### src/rtl/cache_miss_arb.sv
// cache_miss_arb: miss controller and shared line-read port arbiter for the split L1.
// One icache/tags pair and one dcache/tags pair share a single 64-bit line-read port.
// A granted miss runs REQ (wait for mem_ack) then FILL (one-cycle fill strobe to the owner).
// Optional macro CACHE_ARB_RR_EN: round-robin arbitration on simultaneous misses
// (last_owner register). Without it, the data side has fixed priority over the
// instruction side.
module cache_miss_arb #(
    parameter int unsigned CNT_W = 16
) (
    input  logic             clk,
    input  logic             rst,
    input  logic             imiss,
    input  logic [31:0]      iaddr,
    input  logic             dvalid,
    input  logic             dmiss,
    input  logic [31:0]      daddr,
    output logic             mem_req,
    output logic [31:0]      mem_addr,
    input  logic             mem_ack,
    input  logic [63:0]      mem_rdata,
    output logic [63:0]      line,
    output logic             ifill,
    output logic             dfill,
    output logic             istall,
    output logic             dstall,
    output logic [CNT_W-1:0] imiss_cnt,
    output logic [CNT_W-1:0] dmiss_cnt
);

    localparam int unsigned AW = 32;
    localparam int unsigned DW = 64;
    localparam logic [AW-1:0]    LINE_MASK = {{(AW-3){1'b1}}, 3'b000};
    localparam logic [CNT_W-1:0] CNT_MAX   = {CNT_W{1'b1}};

    typedef enum logic [1:0] {
        IDLE = 2'd0,
        REQ  = 2'd1,
        FILL = 2'd2
    } state_t;

    state_t             state_q, state_d;
    logic               owner_d_q, owner_d_d;   // 1: data side owns the fetch
    logic               mem_req_q, mem_req_d;
    logic [AW-1:0]      mem_addr_q, mem_addr_d;
    logic [DW-1:0]      line_q, line_d;
    logic               ifill_q, ifill_d;
    logic               dfill_q, dfill_d;
    logic [CNT_W-1:0]   icnt_q, icnt_d;
    logic [CNT_W-1:0]   dcnt_q, dcnt_d;
    logic               ireq_c, dreq_c, grant_d_c;
`ifdef CACHE_ARB_RR_EN
    logic               last_d_q, last_d_d;     // 1: data side was granted last
`endif

    // Request terms and grant choice for the IDLE cycle
    always_comb begin
        ireq_c = imiss;
        dreq_c = dvalid & dmiss;
`ifdef CACHE_ARB_RR_EN
        grant_d_c = dreq_c & (~ireq_c | ~last_d_q);
`else
        grant_d_c = dreq_c;
`endif
    end

    // Next-state and registered-output computation
    always_comb begin
        state_d    = state_q;
        owner_d_d  = owner_d_q;
        mem_req_d  = mem_req_q;
        mem_addr_d = mem_addr_q;
        line_d     = line_q;
        ifill_d    = 1'b0;
        dfill_d    = 1'b0;
        icnt_d     = icnt_q;
        dcnt_d     = dcnt_q;
`ifdef CACHE_ARB_RR_EN
        last_d_d   = last_d_q;
`endif
        case (state_q)
            IDLE: begin
                if (dreq_c || ireq_c) begin
                    owner_d_d  = grant_d_c;
                    mem_addr_d = grant_d_c ? (daddr & LINE_MASK) : (iaddr & LINE_MASK);
                    mem_req_d  = 1'b1;
                    state_d    = REQ;
`ifdef CACHE_ARB_RR_EN
                    last_d_d   = grant_d_c;
`endif
                    if (grant_d_c) begin
                        if (dcnt_q != CNT_MAX) dcnt_d = dcnt_q + CNT_W'(1);
                    end else begin
                        if (icnt_q != CNT_MAX) icnt_d = icnt_q + CNT_W'(1);
                    end
                end
            end
            REQ: begin
                if (mem_ack) begin
                    line_d    = mem_rdata;
                    mem_req_d = 1'b0;
                    ifill_d   = ~owner_d_q;
                    dfill_d   = owner_d_q;
                    state_d   = FILL;
                end
            end
            FILL: begin
                state_d = IDLE;
            end
            default: begin
                state_d   = IDLE;
                mem_req_d = 1'b0;
            end
        endcase
    end

    // State and output registers with synchronous reset
    always_ff @(posedge clk) begin
        if (rst) begin
            state_q    <= IDLE;
            owner_d_q  <= 1'b0;
            mem_req_q  <= 1'b0;
            mem_addr_q <= '0;
            line_q     <= '0;
            ifill_q    <= 1'b0;
            dfill_q    <= 1'b0;
            icnt_q     <= '0;
            dcnt_q     <= '0;
`ifdef CACHE_ARB_RR_EN
            last_d_q   <= 1'b1;
`endif
        end else begin
            state_q    <= state_d;
            owner_d_q  <= owner_d_d;
            mem_req_q  <= mem_req_d;
            mem_addr_q <= mem_addr_d;
            line_q     <= line_d;
            ifill_q    <= ifill_d;
            dfill_q    <= dfill_d;
            icnt_q     <= icnt_d;
            dcnt_q     <= dcnt_d;
`ifdef CACHE_ARB_RR_EN
            last_d_q   <= last_d_d;
`endif
        end
    end

    // Output wiring; stalls follow the miss inputs combinationally
    always_comb begin
        mem_req   = mem_req_q;
        mem_addr  = mem_addr_q;
        line      = line_q;
        ifill     = ifill_q;
        dfill     = dfill_q;
        imiss_cnt = icnt_q;
        dmiss_cnt = dcnt_q;
        istall    = rst | ireq_c;
        dstall    = rst | dreq_c;
    end

endmodule

### config.mk
export PLATFORM = asap7
export DESIGN_NAME = cache_miss_arb
export DESIGN_NICKNAME = d
export VERILOG_FILES = /design/src/rtl/cache_miss_arb.sv
export SDC_FILE = /design/constraint.sdc
export NUM_CORES = 1
export LEC_CHECK = 0
export BUFFER_PORTS_ARGS = -buffer_cell BUFx3_ASAP7_75t_R
export CAP_MARGIN = 10
export CELL_PAD_IN_SITES_DETAIL_PLACEMENT = 0
export CELL_PAD_IN_SITES_GLOBAL_PLACEMENT = 2
export CORE_MARGIN = 1.2
export CORE_UTILIZATION = 31
export CORNER = TC
export CTS_BUF_LIST = BUFx8_ASAP7_75t_R
export DETAILED_ROUTE_END_ITERATION = 12
export GPL_TIMING_DRIVEN = 0
export PLACE_DENSITY = 0.83
export RECOVER_POWER = 25
export REMOVE_ABC_BUFFERS = 1
export SYNTH_ARGS = -nofsm -noshare
export SYNTH_HDL_FRONTEND = slang
export SYNTH_SLANG_ARGS = --single-unit
### constraint.sdc
# times in ps, capacitances in fF
create_clock -name clk -period 360 [get_ports clk]
set_input_delay 72 -clock clk [delete_from_list [all_inputs] [get_ports clk]]
set_output_delay 72 -clock clk [all_outputs]
set_load 1 [all_outputs]
[Word level (Yosys, flattened, before mapping)]
Cells that the tools add are included.
Operators by class
  add/subtract/negate cells: 2
  equality and inequality tests: 6
  multiplexer cells: 7
  bitwise operators: 8
  reductions and logical operators: 9
Operator list (number)
  $add 16x1->16 const B: 2
  $mux 32: 1
  $ne 16x16->1 const B: 2
  $reduce_and 4->1: 2
  $reduce_and 2->1: 3
  $not 1->1: 5
  $mux 2: 2
  $ne 2x2->1 const B: 2
  $pmux 2 s2: 1
  $pmux 1 s3: 1
  $reduce_and 3->1: 1
  $reduce_or 3->1: 1
  $eq 2x1->1 const B: 1
  $eq 2x2->1 const B: 1
  $logic_not 2->1: 1
  $mux 1: 2
  $or 1x1->1: 2
  $and 1x1->1: 1
  $logic_or 1x1->1: 1
Storage, ports and cells
  register bits: 134
  input bits: 134
  output and inout port bits: 133
  logic and storage cells: 41

[Depth between registers and ports, before layout]
  depth after elaboration: 4
  depth in mapped cells: 7
  mapped depth without buffers: 5

[Least setup slack after synthesis]
Ideal clock, no wire load.
  path type: flip-flop to flip-flop
  from: register icnt_q[0] (netlist: imiss_cnt[0])
  to: register icnt_q[11] (netlist: imiss_cnt[11])
  setup time: 20.2 ps
  arrival time: 305.5 ps
  data required time: 339.8 ps
  path slack: 34.4 ps
  stages on the path, launching flop included: 8
  path buffers: 2
  clock period less this slack: 325.6 ps
  path through: DFFHQNx1 BUFx6f OR5x1 OR5x1 BUFx3 OR5x1 OAI21x1 AND3x2
On the way
  longest elaborated chain between the ends: 2
  elaborated cells between the ends (all ways): 3
  those cells by class: add/sub: 1; eq/ne: 1; reduce/logical: 1
RTL lines
  from (decl): RTL line 48  | logic [CNT_W-1:0] icnt_q, icnt_d;
  from (signal assigned): RTL line 139  | icnt_q <= icnt_d;
  branches (longest 2 deep; another with $add 16x1->16)
Parallel ways; which one is timed is not known.
A chain may end at the register's enable or synchronous reset.

[Final worst setup path]
Ends and elaborated chain as after synthesis.

==> reports/results.md <==
- 628 — Post-Syn Instances
- BUFx8 — root buffer cell
- 0 — max-cap violation count
- 46.3% — share of the synthesized area in the top cell type
- 59.3% — normalized max-slew margin
- 3190 microns — first-pass GRT wire length
- flip-flop — critical path capture point type
- 7.18% — global-route usage over all layers
- complete, no violations — result of the run
- 259 sq um — floorplan core area
- 17 — number of CTS-inserted buffers
- 43.1% — Finished Core Util
- 82.6 sq um — Synth Cell Area
- 18.7 microns — die boundary height
- in -> reg — class of the worst hold path
- BUFx3 — most common cell after layout, fill and taps aside
- 111 nW — static leakage
- 2900 MHz — Max Clk Rate
- 9290 nW/um^2 — Cell Pwr Density
- 0 — count of endpoints failing setup in the final report
- 35.2% — synthesis-to-finish area growth
- 6.35 — via/cell ratio
- 5,901 — vias in the first global route
- 63 ps — clock latency at the later pin of the worst-skew pair
- 131 — clock sinks
- no — setup repair after global routing missed its margin
- 928 microns — M2 layer wirelength in the final routing
- 59 — placement row count
- 345 ps — post-layout minimum cycle time
- 16 ps — clock slew at reported path FFs
- 37.2 ps — Hold WS
- 6,372 — vias after detailed routing
- 31 — Cell variety after synth
- 0 — number of slew-limit violations in the final report
- 0 — antenna diode count
- -135 ps — Worst Setup Slack post-DPL
- 0 — antenna-violating nets left
- 0.515 — global placer's final weighted congestion
- 410 ps — Data required, critical path
- 95.9% — fraction of the cycle the final worst path needs
- 1,004 — final cell count without fillers
- 0 — final hold violations
- 4.20 ps — Setup Skew
- 1 — Synth warnings
- 973 — total placed cells including tap cells
- 7 — largest fanout on the critical path
- 3.34 mV — VDD IR-drop max
- 0 — total congestion overflow
- 1.04 mW — overall power after layout
- 130 ps — slew of the pin with the lowest slew margin
- flip-flop — crit path launch type
- 350 sq um — Die Area
- 0.131 sq um — Post-Syn Area per Cell
- 18.7 microns — overall die width
- 2.18 microns — final routed wire length divided by cell count
- 3 — Detailed Routing Iterations Pass 1
- 1610 microns — sum of net half-perimeters after detailed placement
- reg -> reg — Crit Path Category
- BUFx3 (195), INVx1 (133), DFFHQNx1 (131), OA211x2 (70), NAND2x1 (68) — commonest cells after routing, fill and taps aside
- 396 ps — arrival time at the worst endpoint
- 257 — port bufs
- 267 — number of top-level pins
- DFFHQNx1 (46%), OA211x2 (9.9%), NAND2x1 (7.2%), INVx1 (7.1%), AO222x2 (6.1%) — largest cells by area after synthesis
- 817 microns — WL M3
- 1,009 — net count of the finished layout
- 166 — detailed router's first-iteration violation count
- done — TritonCTS clock tree
- 31.9% — starting utilization of the core area
- 52.4% — share of layout cells above drive strength 1
- 14.7 ps — setup slack after layout
- 108 sq um — Cell Area, Placed
- 323 microns — M4 routed wirelength
- 0 — post-CTS setup buffer count
- 112 sq um — Non-Filler Cell Area, Final
- DFFHQNx1 — Yosys top cell by area
- 46.3% — sequential area share after synthesis
- 4 — H-tree lvl count
- 60 — pin count of the biggest net entering global routing
- 0 — Post-CTS Hold Buffers
- 2190 microns — sum of routed wire length over all layers
- 2 — clk buf depth
- 0 ps — Total Neg Setup Slack
- 0 — DRC viols
- 131 — number of synthesized register bits
[flip-flops by register name, summed over array words and instances, names as in the netlist]
register,count
line,64
mem_addr,29
dmiss_cnt,16
imiss_cnt,16
state_q,2
dfill,1
ifill,1
mem_req,1
owner_d_q,1
[power breakdown]
group	internal [mW]	switching, mW
registers	0.468	0.0159
logic	0.108	0.0730
clock network	0.193	0.179
total	0.769	0.268
[what timing repair did]
item	in CTS	in global routing
setup endpoints to repair	37	11
cloned	0	1
resized for setup	2	0
pin swaps	0	1
[per-layer routing]
layer	share of wire (%)	vias up	track usage (%)
M1	-	2585	-
M2	42	3275	17.3
M3	37	402	11.1
M4	15	110	4.90
M5	5.5	0	2.66
M6	0	0	0
M7	0	-	0
[critical path, stage by stage (launching register included)]
cell      delay [ps]
DFFHQNx1          76
OR5x1             69
OR5x1             74
OR5x1             67
OAI21x1           17
AND3x2            29
[logic make-up (layout without fill, tap and decap cells)]
logic type	Yosys count	in the layout	share of synthesized area, %
AND/OR/NAND/NOR	179	180	20.1
buffers and inverters	177	432	11.0
AO/OA/AOI/OAI	131	131	20.8
flip-flops	131	131	46.3
XOR/XNOR	9	9	1.77
other	1	3	0.0530
[cells in the mapped netlist]
master and instances:
AND2x2 38, INVx1 134, XNOR2x1 1, NAND2x1 68, NOR2x1 15, AOI21x1 5, NAND3x1 2, OA211x2 70
AND3x1 11, DFFHQNx1 131, OR4x1 10, AO31x2 2, AO21x1 8, AOI211x1 2, AND3x2 1, OR5x1 6
OAI21x1 7, BUFx6f 1, NOR3x1 3, AND2x4 1, AND4x1 2, OA21x2 6, XNOR2x2 8, OR2x2 6
AO222x2 29, OA31x2 2, OR3x1 12, BUFx2 41, AND5x1 4, TIELOx1 1, BUFx3 1
[worst paths after layout]
check | depth (start not counted) | from | slack (ps) | to
worst max-delay path | 5 | imiss_cnt[0] | 15 | imiss_cnt[11]
worst min-delay path | 3 | mem_ack | 37 | state_q[0]
worst max register to register | 5 | imiss_cnt[0] | 15 | imiss_cnt[11]
worst min register to register | 1 | imiss_cnt[15] | 57 | imiss_cnt[15]
[layout make-up]
type / instances / area, sq um
fillers: 1345 / 147
flip-flops and latches: 131 / 38.2
multi-input cells: 320 / 35.4
repair buffers: 268 / 24.1
inverters: 134 / 5.89
well taps: 118 / 3.44
clock buffers: 19 / 3.32
clock inverters: 11 / 1.18
tie cells: 3 / 0.131
(Power assumes the default switching activity.)
